File: config.mk
export PLATFORM = asap7
export DESIGN_NAME = rr_arbiter_4_df
export DESIGN_NICKNAME = d
export VERILOG_FILES = /design/src/rtl/rr_arbiter_4_df.sv
export SDC_FILE = /design/constraint.sdc
export NUM_CORES = 1
export LEC_CHECK = 0
export ABC_CLOCK_PERIOD_IN_PS = 200
export BUFFER_PORTS_ARGS = -buffer_cell BUFx2_ASAP7_75t_R
export CAP_MARGIN = 10
export CORE_UTILIZATION = 46
export CORNER = TC
export CTS_CLUSTER_DIAMETER = 20
export DETAILED_ROUTE_END_ITERATION = 8
export HOLD_SLACK_MARGIN = 3.0
export PLACE_DENSITY = 0.74
export RECOVER_POWER = 100
export SLEW_MARGIN = 20
export SYNTH_ARGS = -nofsm -noshare
export SYNTH_HDL_FRONTEND = slang
export SYNTH_SLANG_ARGS = --single-unit
export TNS_END_PERCENT = 20
File: constraint.sdc
# times in ps, capacitances in fF
create_clock -name clk -period 200 [get_ports clk]
set_input_delay 10 -clock clk [delete_from_list [all_inputs] [get_ports clk]]
set_output_delay 10 -clock clk [all_outputs]
set_load 2 [all_outputs]
File: src/rtl/rr_arbiter_4_df.sv
`default_nettype none
// ============================================================================
//  Module      : rr_arbiter_4_df
//  Description : Four-requester round-robin arbiter for one shared resource.
//                A grant is held until its owner drops the request; a
//                one-cycle dead gap separates any two grants, and priority
//                rotates past the last owner. Grant lines are active-low
//                one-hot, with the encoded owner index alongside.
//  Optional    : ARB_TIMEOUT_EN - when defined, a grant is revoked after
//                HOLD_MAX cycles and timeout pulses for one cycle.
//  Ports       : clk         - single clock, rising edge
//                reset       - synchronous active-high reset
//                enable_n    - active-low enable for issuing new grants
//                req[0:3]    - active-high requests, req[i] = requester i
//                gnt_n[0:3]  - registered active-low one-hot grant
//                grant_id    - index of current/last owner
//                grant_valid - high while any gnt_n bit is low
//                timeout     - one-cycle pulse after a timeout revocation
//  Revision    : 1.0 - initial release
// ============================================================================
module rr_arbiter_4_df #(
    parameter int HOLD_MAX = 16,
    parameter int HOLD_W   = 5
) (
    input  logic       clk,
    input  logic       reset,
    input  logic       enable_n,
    input  logic [0:3] req,
    output logic [0:3] gnt_n,
    output logic [1:0] grant_id,
    output logic       grant_valid,
    output logic       timeout
);

    localparam logic [0:0] c_st_idle  = 1'b0;
    localparam logic [0:0] c_st_grant = 1'b1;

    logic [0:0] r_state,   w_state_nxt;
    logic [1:0] r_owner,   w_owner_nxt;
    logic [1:0] r_last_id, w_last_id_nxt;
    logic [0:3] r_gnt_n,   w_gnt_n_nxt;
    logic       r_timeout, w_timeout_nxt;

    logic [1:0] w_pick;
    logic [1:0] w_cand;
    logic       w_any;
    logic       w_owner_req;
    logic       w_timeout_hit;

    assign w_owner_req = req[r_owner];

    // Scan last_id+1 .. last_id+4 (mod 4); the last owner is examined last,
    // which gives it the lowest priority in the next arbitration.
    always_comb begin
        w_pick = 2'b00;
        w_any  = 1'b0;
        w_cand = 2'b00;
        for (int k = 1; k <= 4; k++) begin
            w_cand = r_last_id + 2'(k);
            if (!w_any && req[w_cand]) begin
                w_pick = w_cand;
                w_any  = 1'b1;
            end
        end
    end

`ifdef ARB_TIMEOUT_EN
    localparam logic [HOLD_W-1:0] c_hold_last = HOLD_W'(HOLD_MAX - 1);

    logic [HOLD_W-1:0] r_hold_cnt, w_hold_cnt_nxt;

    // Counter sits at zero in IDLE, so it is already cleared on GRANT entry.
    always_comb begin
        w_hold_cnt_nxt = '0;
        if (r_state == c_st_grant) begin
            w_hold_cnt_nxt = r_hold_cnt + 1'b1;
        end
    end

    always_ff @(posedge clk) begin
        if (reset) begin
            r_hold_cnt <= '0;
        end else begin
            r_hold_cnt <= w_hold_cnt_nxt;
        end
    end

    // A same-edge release wins over timeout, so the owner's request is part
    // of the hit condition.
    assign w_timeout_hit = (r_state == c_st_grant) && (r_hold_cnt == c_hold_last) && w_owner_req;
`else
    assign w_timeout_hit = 1'b0;

    // The hold parameters only size the optional counter; keep a width sanity
    // check so they remain meaningful in this build too.
    if ((1 << HOLD_W) <= HOLD_MAX) begin : g_hold_w_check
        $error("HOLD_W too narrow for HOLD_MAX");
    end
`endif

    always_comb begin
        w_state_nxt   = r_state;
        w_owner_nxt   = r_owner;
        w_last_id_nxt = r_last_id;
        w_gnt_n_nxt   = r_gnt_n;
        w_timeout_nxt = 1'b0;
        case (r_state)
            c_st_idle: begin
                w_gnt_n_nxt = 4'b1111;
                if (!enable_n && w_any) begin
                    w_state_nxt         = c_st_grant;
                    w_owner_nxt         = w_pick;
                    w_last_id_nxt       = w_pick;
                    w_gnt_n_nxt[w_pick] = 1'b0;
                end
            end
            c_st_grant: begin
                // Other requests and enable_n are deliberately ignored here.
                if (!w_owner_req) begin
                    w_state_nxt = c_st_idle;
                    w_gnt_n_nxt = 4'b1111;
                end else if (w_timeout_hit) begin
                    w_state_nxt   = c_st_idle;
                    w_gnt_n_nxt   = 4'b1111;
                    w_timeout_nxt = 1'b1;
                end
            end
            default: begin
                w_state_nxt = c_st_idle;
                w_gnt_n_nxt = 4'b1111;
            end
        endcase
    end

    always_ff @(posedge clk) begin
        if (reset) begin
            r_state   <= c_st_idle;
            r_owner   <= 2'b00;
            r_last_id <= 2'd3;
            r_gnt_n   <= 4'b1111;
            r_timeout <= 1'b0;
        end else begin
            r_state   <= w_state_nxt;
            r_owner   <= w_owner_nxt;
            r_last_id <= w_last_id_nxt;
            r_gnt_n   <= w_gnt_n_nxt;
            r_timeout <= w_timeout_nxt;
        end
    end

    assign gnt_n       = r_gnt_n;
    assign grant_id    = r_owner;
    assign grant_valid = ~&r_gnt_n;
    assign timeout     = r_timeout;

endmodule
`default_nettype wire

# After elaboration in Yosys (flattened, before gate mapping)

Cells that the tools add are included.
Widths: inputs -> output; s select.

Register bits: 9
Input bits: 7
Output and inout port bits: 8
Logic and storage cells: 66

Add/sub/neg operators: 3
Magnitude comparators: 7
Equal/unequal tests: 1
Multiplexer cells: 31
Bitwise logic cells: 8
Reduce and logical (&&, ||, !) cells: 12

Operators with widths:

| operator            | number |
|---|---|
| $ge 3x3->1 const B  | 6 |
| $not 2->3           | 6 |
| $mux 1              | 17 |
| $bmux 1 s2          | 5 |
| $mux 2              | 4 |
| $mux 4              | 2 |
| $pmux 4 s2          | 1 |
| $logic_and 1x1->1   | 5 |
| $logic_not 1->1     | 5 |
| $add 2x2->2 const B | 2 |
| $not 4->4           | 1 |
| $reduce_and 4->1    | 1 |
| $lt 3x1->1 const B  | 1 |
| $add 2x1->2 const B | 1 |
| $demux 1 s2         | 1 |
| $ne 2x2->1 const B  | 1 |
| $pmux 1 s2          | 1 |
| $reduce_and 2->1    | 1 |
| $not 1->1           | 1 |

# Logic depth before layout (Yosys ltp)

Gate-level depths: netlist of the first run.

Depth after elaboration: 23
Gate-level depth with buffers: 6
Depth with buffers taken out: 6

# Worst setup path after synthesis of the first run

Ideal clock, no wire load.

Path type: register to register
From: register r_last_id[1]
To: register r_gnt_n (netlist bit gnt_n[1])
Setup time: 17.2 ps
Arrival time: 208.0 ps
Data required time: 182.8 ps
Setup slack: -25.2 ps
Cell stages (with the launch flop): 7
Path buffers: 0
Clock period less this slack: 225.2 ps
Path through: DFFHQNx1 AND2x2 AO21x1 AO32x1 AOI21x1 OR3x1 AO21x2

Cells in the longest elaborated chain, start to end: 23
Elaborated cells on any way between the ends: 43
Classes of those cells: add/sub: 3; order compare: 2; mux: 24; bitwise: 6; reduce/logical: 8

RTL lines:

| element                                                        | RTL line | text |
|---|---|---|
| from (decl)                                                    | 40       | `logic [1:0] r_last_id, w_last_id_nxt;` |
| from (signal assigned)                                         | 145      | `r_last_id <= w_last_id_nxt;` |
| $add 2x1->2                                                    | 59       | `w_cand = r_last_id + 2'(k);` |
| $not 2->3 (not written as such)                                | 60       | `if (!w_any && req[w_cand]) begin` |
| $bmux 1 s2                                                     | 60       |  |
| $mux 1 (not written as such) (2 in a row)                      | 60       |  |
| $mux 1                                                         | 60       |  |
| $logic_not 1->1                                                | 60       |  |
| $logic_and 1x1->1                                              | 60       |  |
| $mux 1                                                         | 60       |  |
| (+6 left out)                                                  | --       |  |
| $not 2->3 (not written as such)                                | 114      | `w_gnt_n_nxt[w_pick] = 1'b0;` |
| $ge 3x3->1 (not written as such) or $lt 3x1->1 (tied branches) | 114      |  |
| $logic_and 1x1->1 (not written as such)                        | 114      |  |
| $mux 1 (not written as such)                                   | 114      |  |
| $demux 1 s2                                                    | 114      |  |
| $not 4->4 (no source line)                                     | --       |  |
| $mux 4 *                                                       | 110      | `if (!enable_n && w_any) begin` |
| $pmux 4 s2 *                                                   | 107      | `case (r_state)` |
| to (signal assigned)                                           | 146      | `r_gnt_n <= w_gnt_n_nxt;` |
| to (decl)                                                      | 41       | `logic [0:3] r_gnt_n, w_gnt_n_nxt;` |

Mark *: on every way between the ends. The rest lies on a longest branch, timed or not. The select of a mux whose other input is x is not followed.
A chain may end at the register's enable or synchronous reset.

# Worst setup path in the final report of the first run

Same ends and word-level chain as after synthesis.

==> results of run 1 <==
-- cells by family after synthesis --
family,share of synthesized area (%)
compound gates,30.57
flops,35.50
simple gates,23.08
other cells,0.5917
buf+inv,10.26
-- Yosys cell counts --
library cell   n
INVx1         13
AO21x2         2
OR2x2          1
AO21x1         4
OR4x1          2
OA21x2         5
OR3x1          4
OA211x2        2
NOR2x1         1
TIELOx1        1
BUFx2          1
AO32x1         3
AOI211x1       1
AND2x2         3
INVx2          2
NAND2x1        7
AND3x2         1
DFFHQNx1       9
AOI221x1       1
AOI21x1        2
-- stage by stage --
stage	hold WS (ps)	instance area (um^2)	utilization [%]
finish	15.48	9.973	66.93
global route	14.92	9.973	66.93
CTS	14.88	9.973	66.93
detailed placement	41.78	9.521	63.89
global placement	41.77	9.521	63.89
floorplan	17.87	7.392	-
-- metal layers --
metal	wire, um	global-route usage [%]
M7	0	0
M6	0	0
M5	5	2.605
M4	14	2.895
M3	63	10.15
M2	55	10.17
-- registers in the layout, indices dropped and copies added (netlist names) --
register and cells:
r_last_id 2, grant_id 2, gnt_n 4, r_state 1
-- where the power goes --
group	leakage (nW)	total, W	switching [W]	internal, W
clock	0.273	0.0000384	0.0000182	0.0000202
combinational	6.08	0.0000420	0.0000204	0.0000216
sequential	1.98	0.0000621	0.00000349	0.0000586
total	8.33	0.000142	0.0000421	0.000100
-- layout make-up --
class	instances	area, um^2
fillers	90	4.928
multi-input cells	39	3.966
flip-flops and latches	9	2.624
repair buffers	20	1.545
well taps	28	0.8165
inverters	15	0.6853
clock buffers	4	0.2916
tie cells	1	0.04374
-- critical path, delay by kind of cell, from the launching register on --
family,cells,cell delay (ps)
compound gates,4,98
flops,1,64
simple gates,2,50
-- cell usage in the layout, fill, tap and decap left out --
cell and n:
INVx1 13, INVx2 2, AO32x1 3, AOI211x1 1, BUFx2 18, OR2x2 1
OR4x1 2, TIELOx1 1, OA211x2 2, AOI21x1 2, AND3x2 1, OR3x1 4
NOR2x1 1, AO21x1 4, DFFHQNx1 9, AOI221x1 1, BUFx3 6, AND2x2 3
AO21x2 2, OA21x2 5, NAND2x1 7
-- timing repair --
| action | CTS | global route |
|---|---|---|
| endpoints found under the hold margin | 3 | 0 |
| pin swaps | 5 | 2 |
| hold buffers | 1 | 0 |
| gates resized for setup | 0 | 0 |
| endpoints found under the setup margin | 7 | 9 |
| gates cloned | 0 | 0 |
| setup buffers | 1 | 0 |
-- path summary, 6_finish.rpt --
kind / startpoint / to / slack (ps) / cells after the start
setup / recovery: r_last_id[1] / gnt_n[1] / -22 / 6
hold / removal: reset / gnt_n[1] / 15 / 3
setup reg to reg: r_last_id[1] / gnt_n[1] / -22 / 6
hold reg to reg: gnt_n[2] / gnt_n[2] / 73 / 2
==> metrics, run 1 <==
largest net degree at the start of global routing=9; Worst-path clk slew=~18 ps; Syn Std Cell Area=between 7 and 8 um^2; Final setup viols=8; DR vias/cell=between 5 and 6; fin crit share=111.2%; vias in the first global route=606; RSZ-0062 raised after global routing=true; Synth Instances=65; Routed wire per std cell=between 1 and 1.5 um; share of layout cells above drive strength 1=approximately 45%; GR Overflow Total=0; Pwr Total=0.0001425 W; Ys Warns=1; core outline area=between 10 and 15 um^2; final-stage net count=96; Final HPWL DP=approximately 110 um; I/O pin count=15; CP Data Arrival Time=251 ps; Area growth, synth to finish=34.91%; CP Cell Sequence=AND2x2, AO21x1, AO32x1, AOI21x1, OR3x1, AO21x2; Setup Crit Path Kind=flip-flop to flip-flop; cts bufs inserted=3; H-tree Lvls=1; die area=about 36 um^2; Clock Tree Buf Depth=2; outcome=finished with violations; Worst Setup Slack post-DPL=-25.30 ps; Initial DRC Count=0; relative slew slack=84.18%; number of nets with antenna violations after routing=0; Routability Congestion=0.4961; IO Port Bufs=13; CTS tree=done; Synth cell types=20; top cell type's share of synthesized area=35.50%; CP max FO=6; area leader, netlist=DFFHQNx1; TNS Setup=-114.4 ps; final non-filler cell total=about 120; pwr/cell area=around 14000 nW/um^2; Starting Density=roughly 50%; final worst setup slack=-22.50 ps; worst endpoint required time=~230 ps; # placed instances=110; WL final=139 um; fmax=between 4000 and 5000 MHz; Avg Cell Area, Syn=between 0.1 and 0.15 um^2; ant diodes=0; global-route wire length before repair=about 230 um; DIE WIDTH=approximately 6.0 um; Remaining DRCs=0; Row Count=14; register area share after synthesis=between 30% and 40%; pins over their slew limit=0; Clock Root Buffer=BUFx2; slowest stage cell on the critical path=DFFHQNx1; Detailed Routing Iterations Pass 1=1; Setup crit end kind=flip-flop; failing checks=negative setup slack; Fin. Hold Viols=0; #FFs+latches synth=9; Max IR drop VDD=roughly 0.0029 V; Hold Crit Class=input pin to flip-flop; top post-synthesis cells by area=DFFHQNx1 (36%), NAND2x1 (8.3%), INVx1 (7.7%), OA21x2 (6.9%), AO21x1 (4.7%); crit path launch type=flip-flop; Least-Margin Pin Slew=just over 50 ps; Crit path largest cell delay=between 60 and 70 ps; Mapped Nets=72; Max-Cap Viols=0; total number of vias=656; total track usage=between 5 and 6%; Tmin final=between 200 and 250 ps; Pleak=between 8 and 9 nW; chip height=between 6 and 7 um; worst-skew pair later-pin latency=39 ps; TritonCTS Sinks=9; Max Clock Skew=~2.7 ps
Power figures use the tool's default switching activity.
==> run 2, diff against run 1 <==
BUFFER_PORTS_ARGS = -buffer_cell BUFx3_ASAP7_75t_R   (was -buffer_cell BUFx2_ASAP7_75t_R)
CORE_MARGIN = 1   (was unset)
==> run 2 against run 1 <==
The run still ends with negative setup slack unresolved. Register-to-register slack barely moved. Global-route usage increased by 0.13 points. First-iteration DRC count rose by 1. Via count down 5.6%. Clock skew is essentially flat. Critical path depth unchanged. Highest routed layer unchanged.
==> metrics, run 2 (same netlist as run 1, synthesis figures left out) <==
outcome=finished with violations (unchanged); failing checks=negative setup slack (unchanged); Row Count=14 (unchanged); Clock Root Buffer=BUFx2 (unchanged); total track usage=5.386% (was 5.259%); worst-skew pair later-pin latency=40 ps (was 39 ps); fin crit share=110.9% (was 111.2%); most common cell after layout, fill and taps aside=INVx1 (was BUFx2); pins over their slew limit=0 (unchanged); fin util=67.51% (was 66.93%); post_cts resized=0 (unchanged); max reg flops=4 (unchanged); internal power=0.0001011 W (was 0.0001004 W); Flop pwr share=43.3% (was 43.6%); Switching Power=0.00004253 W (was 0.00004210 W); M4 routed WL=14 um (unchanged); fillcell total=90 (unchanged); TritonCTS Sinks=9 (unchanged); H-tree Lvls=1 (unchanged); final worst setup slack=-21.83 ps (was -22.50 ps); cts bufs inserted=3 (unchanged); part of the power in combinational logic=29.5% (about the same); vias in the first global route=625 (was 606); Routed wire per std cell=1.190 um (was 1.198 um); Final setup viols=7 (was 8); core outline area=14.90 um^2 (unchanged); final-stage net count=96 (unchanged); share of layout cells above drive strength 1=45.45% (unchanged); largest net degree at the start of global routing=9 (unchanged); Setup Crit Path Kind=flip-flop to flip-flop (unchanged); CTS tree=done (unchanged); worst endpoint required time=229 ps (was 228 ps); global-route wire length before repair=235 um (was 233 um); WL M2=51 um (was 55 um); RSZ-0062 raised after global routing=true (unchanged); ant diodes=0 (unchanged); IO Port Bufs=13 (unchanged); Setup crit end kind=flip-flop (unchanged); relative slew slack=84.66% (was 84.18%); Routability Congestion=0.4933 (was 0.4961); Final HPWL DP=107.7 um (was 114.7 um); switching share of total power=29.61% (was 29.54%); Fin. Hold Viols=0 (unchanged); Max-Cap Viols=0 (unchanged); DR vias/cell=5.336 (was 5.655); number of nets with antenna violations after routing=0 (unchanged); slowest stage cell on the critical path=DFFHQNx1 (unchanged); Remaining DRCs=0 (unchanged); chip height=6.008 um (unchanged); DIE WIDTH=6.008 um (unchanged); Pleak=8.537 nW (was 8.333 nW); Area growth, synth to finish=36.10% (was 34.91%); clock share of power=27.2% (was 26.9%); die area=36.10 um^2 (unchanged); CP max FO=6 (unchanged); M3 Wirelength=63 um (unchanged); total number of vias=619 (was 656); I/O pin count=15 (unchanged); Hold Crit Class=input pin to flip-flop (unchanged); Clock Tree Buf Depth=2 (unchanged); CP Data Arrival Time=251 ps (about the same); Detailed Routing Iterations Pass 1=2 (was 1); fmax=4508 MHz (was 4494 MHz); Max IR drop VDD=0.002544 V (was 0.002863 V); Least-Margin Pin Slew=49.10 ps (was 50.62 ps); Max Clock Skew=2.732 ps (was 2.740 ps); crit path launch type=flip-flop (unchanged); Initial DRC Count=1 (was 0); pwr/cell area=14280 nW/um^2 (was 14290 nW/um^2); most frequent cells in the layout=INVx1 (13), BUFx2 (12), BUFx3 (12) (was BUFx2 (18), INVx1 (13), DFFHQNx1 (9)); GR Overflow Total=0 (unchanged); CP Cell Sequence=AND2x2, AO21x1, AO32x1, AOI21x1, OR3x1, AO21x2 (unchanged); Tmin final=221.8 ps (was 222.5 ps); Crit path largest cell delay=64 ps (about the same); Starting Density=49.61% (unchanged); WL final=138 um (was 139 um); TNS Setup=-105.9 ps (was -114.4 ps); Worst-path clk slew=19 ps (was 18 ps); Pwr Total=0.0001436 W (was 0.0001425 W)
run 2: cell types whose count changed in the layout (fill, tap and decap cells not counted):
cell   change
BUFx2      -6
BUFx3      +6
run 2: path summary, 6_finish.rpt:
kind	from	to	slack, ps	depth (start not counted)
worst max-delay path	r_last_id[1]	gnt_n[1]	-22	6
worst min-delay path	reset	gnt_n[1]	12	3
worst max register to register	r_last_id[1]	gnt_n[1]	-22	6
worst min register to register	gnt_n[0]	gnt_n[0]	73	2
run 2: routing by layer:
layer,GRT usage (%),vias to the layer above,part of all wire (%)
M1,-,262,-
M2,9.753,309,37
M3,10.33,34,46
M4,3.016,14,10
M5,3.474,0,6.5
M6,0,0,0
M7,0,-,0
run 2: final cells by class:
type                       instances  area (um^2)  area share (%)
sequential                         9        2.624           26.09
tap                               28       0.8165           8.116
inverter                          15       0.6853           6.812
multi-input combinational         39        3.966           39.42
timing repair buffer              20        1.633           16.23
tie                                1      0.04374          0.4348
clock buffer                       4       0.2916           2.899
run 2: worst max-delay path, delay by kind of cell, from the launching register on:
kind | cells | cell delay [ps]
AOI/OAI and AO/OA | 4 | 97
DFF | 1 | 64
and+or+nand+nor | 2 | 50
run 2: metrics by stage:
stage	hold slack, ps	cells	worst slack [ps]	area [um^2]
final	11.92	116	-21.83	10.06
after CTS	11.20	116	-22.57	10.16
after detailed placement	38.33	110	-25.71	9.710
after global placement	38.25	110	-23.66	9.710
after global routing	11.62	116	-30.54	10.06
after floorplan	17.87	65	-24.29	7.392
run 2: timing repair:
| action | CTS | global route |
|---|---|---|
| setup buffers | 1 | 0 |
| setup endpoints to repair | 8 | 9 |
| pin swaps | 5 | 3 |
| hold buffers | 1 | 0 |
| endpoints found under the hold margin | 4 | 0 |
run 2: power by group through the flow:
stage | registers (W) | clock network (W) | logic, W
final | 0.0000622 | 0.0000390 | 0.0000424
after global routing | 0.0000624 | 0.0000407 | 0.0000445
after CTS | 0.0000622 | 0.0000389 | 0.0000435
after detailed placement | 0.0000640 | 0 | 0.0000418
after global placement | 0.0000640 | 0 | 0.0000417
after floorplan | 0.0000640 | 0 | 0.0000272
==> run 3, diff against run 2 <==
CORE_MARGIN = unset   (was 1)
PLACE_DENSITY = 0.85   (was 0.74)
==> run 3 against run 2 <==
The flow still finishes with violations (negative setup slack). Sequential share of layout area unchanged. Largest cell class unchanged. Register-to-register slack worse by 2 ps. Largest power group unchanged. Clock-buffer cell count did not move. Worst hold slack got worse by 0.26 ps. Via count shrank 1.3%. Clock power about the same. Die area stayed put. Sequential power about the same. Clock skew down 0.28 ps.
==> metrics, run 3 (same netlist as run 1, synthesis figures left out) <==
M4 routed WL=14 um (unchanged); Final HPWL DP=111.8 um (was 107.7 um); M3 Wirelength=63 um (unchanged); Worst-path clk slew=19 ps (about the same); CP Cell Sequence=AND2x2, AO21x1, AO32x1, AOI21x1, OR3x1, AO21x2 (unchanged); WL final=136 um (was 138 um); Bufs and invs on worst path=0 (unchanged); number of nets with antenna violations after routing=0 (unchanged); Flop pwr share=43.2% (was 43.3%); pins over their slew limit=0 (unchanged); Switching Power=0.00004254 W (was 0.00004253 W); slowest stage cell on the critical path=DFFHQNx1 (unchanged); share of layout cells above drive strength 1=45.45% (unchanged); fin util=67.51% (unchanged); outcome=finished with violations (unchanged); cts bufs inserted=3 (unchanged); Setup crit end kind=flip-flop (unchanged); clock share of power=27.1% (was 27.2%); Routed wire per std cell=1.172 um (was 1.190 um); Pleak=8.538 nW (was 8.537 nW); CP max FO=6 (unchanged); RSZ-0062 raised after global routing=true (unchanged); worst-skew pair later-pin latency=39 ps (was 40 ps); Initial DRC Count=28 (was 1); Min-Delay Path Depth=3 (unchanged); Detailed Routing Iterations Pass 1=2 (unchanged); GR Overflow Total=0 (unchanged); H-tree Lvls=1 (unchanged); # placed instances=110 (unchanged); I/O pin count=15 (unchanged); Area growth, synth to finish=36.10% (unchanged); part of the power in combinational logic=29.7% (was 29.5%); worst endpoint required time=228 ps (was 229 ps); most frequent cells in the layout=INVx1 (13), BUFx2 (12), BUFx3 (12) (unchanged); Least-Margin Pin Slew=52.31 ps (was 49.10 ps); worst hold slack=11.66 ps (was 11.92 ps); Fin. Hold Viols=0 (unchanged); Clock Root Buffer=BUFx2 (unchanged); Max IR drop VDD=0.002631 V (was 0.002544 V); ant diodes=0 (unchanged); global-route wire length before repair=232 um (was 235 um); CP Data Arrival Time=253 ps (was 251 ps); internal power=0.0001011 W (about the same); CTS tree=done (unchanged); chip height=6.008 um (unchanged); largest net degree at the start of global routing=9 (unchanged); Routability Congestion=0.4932 (was 0.4933); Remaining DRCs=0 (unchanged); pwr/cell area=14280 nW/um^2 (about the same); final-stage net count=96 (unchanged); Hold Crit Class=input pin to flip-flop (unchanged); fin crit share=112.1% (was 110.9%); relative slew slack=83.65% (was 84.66%); crit path launch type=flip-flop (unchanged); WL M2=53 um (was 51 um); Max-Cap Viols=0 (unchanged); max reg flops=4 (unchanged); Max Clock Skew=2.454 ps (was 2.732 ps); Final setup viols=8 (was 7); vias in the first global route=582 (was 625); switching share of total power=29.62% (was 29.61%); final non-filler cell total=116 (unchanged); DIE WIDTH=6.008 um (unchanged); Starting Density=49.61% (unchanged); total track usage=5.239% (was 5.386%); Clock Tree Buf Depth=2 (unchanged); R2R depth=6 (unchanged); Setup Crit Path Kind=flip-flop to flip-flop (unchanged); fmax=4460 MHz (was 4508 MHz); WP depth=6 (unchanged); DR vias/cell=5.267 (was 5.336); Tmin final=224.2 ps (was 221.8 ps); final worst setup slack=-24.22 ps (was -21.83 ps); Row Count=14 (unchanged); TritonCTS Sinks=9 (unchanged); Crit path largest cell delay=64 ps (about the same); failing checks=negative setup slack (unchanged); CP delay by family, top=compound AO/OA/AOI/OAI gates (unchanged); core outline area=14.90 um^2 (unchanged); total number of vias=611 (was 619); die area=36.10 um^2 (unchanged); IO Port Bufs=13 (unchanged); most common cell after layout, fill and taps aside=INVx1 (unchanged)
[run 3: cell counts in the layout (fill, tap and decap cells not counted)]
No cell type changed its count.
[run 3: power by group through the flow]
stage                     clock [W]  sequential [W]  combinational (W)
final                     0.0000389       0.0000621          0.0000426
after global routing      0.0000410       0.0000623          0.0000446
after CTS                 0.0000386       0.0000621          0.0000438
after detailed placement          0       0.0000639          0.0000422
after global placement            0       0.0000638          0.0000417
after floorplan                   0       0.0000640          0.0000272
[run 3: area by class of cell]
cell class | count | area, um^2
Timing Repair Buffer | 20 | 1.633
Tie cell | 1 | 0.04374
Clock buffer | 4 | 0.2916
Sequential cell | 9 | 2.624
Inverter | 15 | 0.6853
Fill cell | 90 | 4.841
Tap cell | 28 | 0.8165
Multi-Input combinational cell | 39 | 3.966
[run 3: stage by stage]
step                setup slack (ps)  total power [W]  area, um^2  TNS (ps)
floorplan                     -24.29       0.00009114       7.392    -113.7
global placement              -23.16        0.0001055       9.710    -117.0
detailed placement            -25.89        0.0001061       9.710    -136.1
CTS                           -21.84        0.0001445       10.16    -109.0
global route                  -27.92        0.0001479       10.06    -160.6
finish                        -24.22        0.0001436       10.06    -121.6
[run 3: worst paths after layout]
check | slack [ps] | startpoint | to
max | -24 | r_last_id[1] | gnt_n[3]
max reg2reg | -24 | r_last_id[1] | gnt_n[3]
min | 12 | reset | gnt_n[3]
min reg2reg | 72 | gnt_n[0] | gnt_n[0]
[run 3: worst reg2reg max path: stages, from the launching register on]
cell      delay, ps
DFFHQNx1         64
AND2x2           29
AO21x1           21
AO32x1           32
AOI21x1          27
OR3x1            23
AO21x2           20
[run 3: what timing repair did]
action                     4_1_cts  5_1_grt
setup endpoints to repair        7        9
setup buffers                    1        0
hold buffers                     1        0
resized for setup                0        0
pin swaps                        5        1
hold endpoints to repair         4        0
[run 3: per-layer routing]
metal | part of all wire (%) | vias up | global-route usage (%)
M3 | 46 | 31 | 9.141
M6 | 0 | 0 | 0
M5 | 2.9 | 0 | 2.357
M4 | 10 | 10 | 3.016
M2 | 39 | 308 | 11.36
M7 | 0 | - | 0
M1 | - | 262 | -
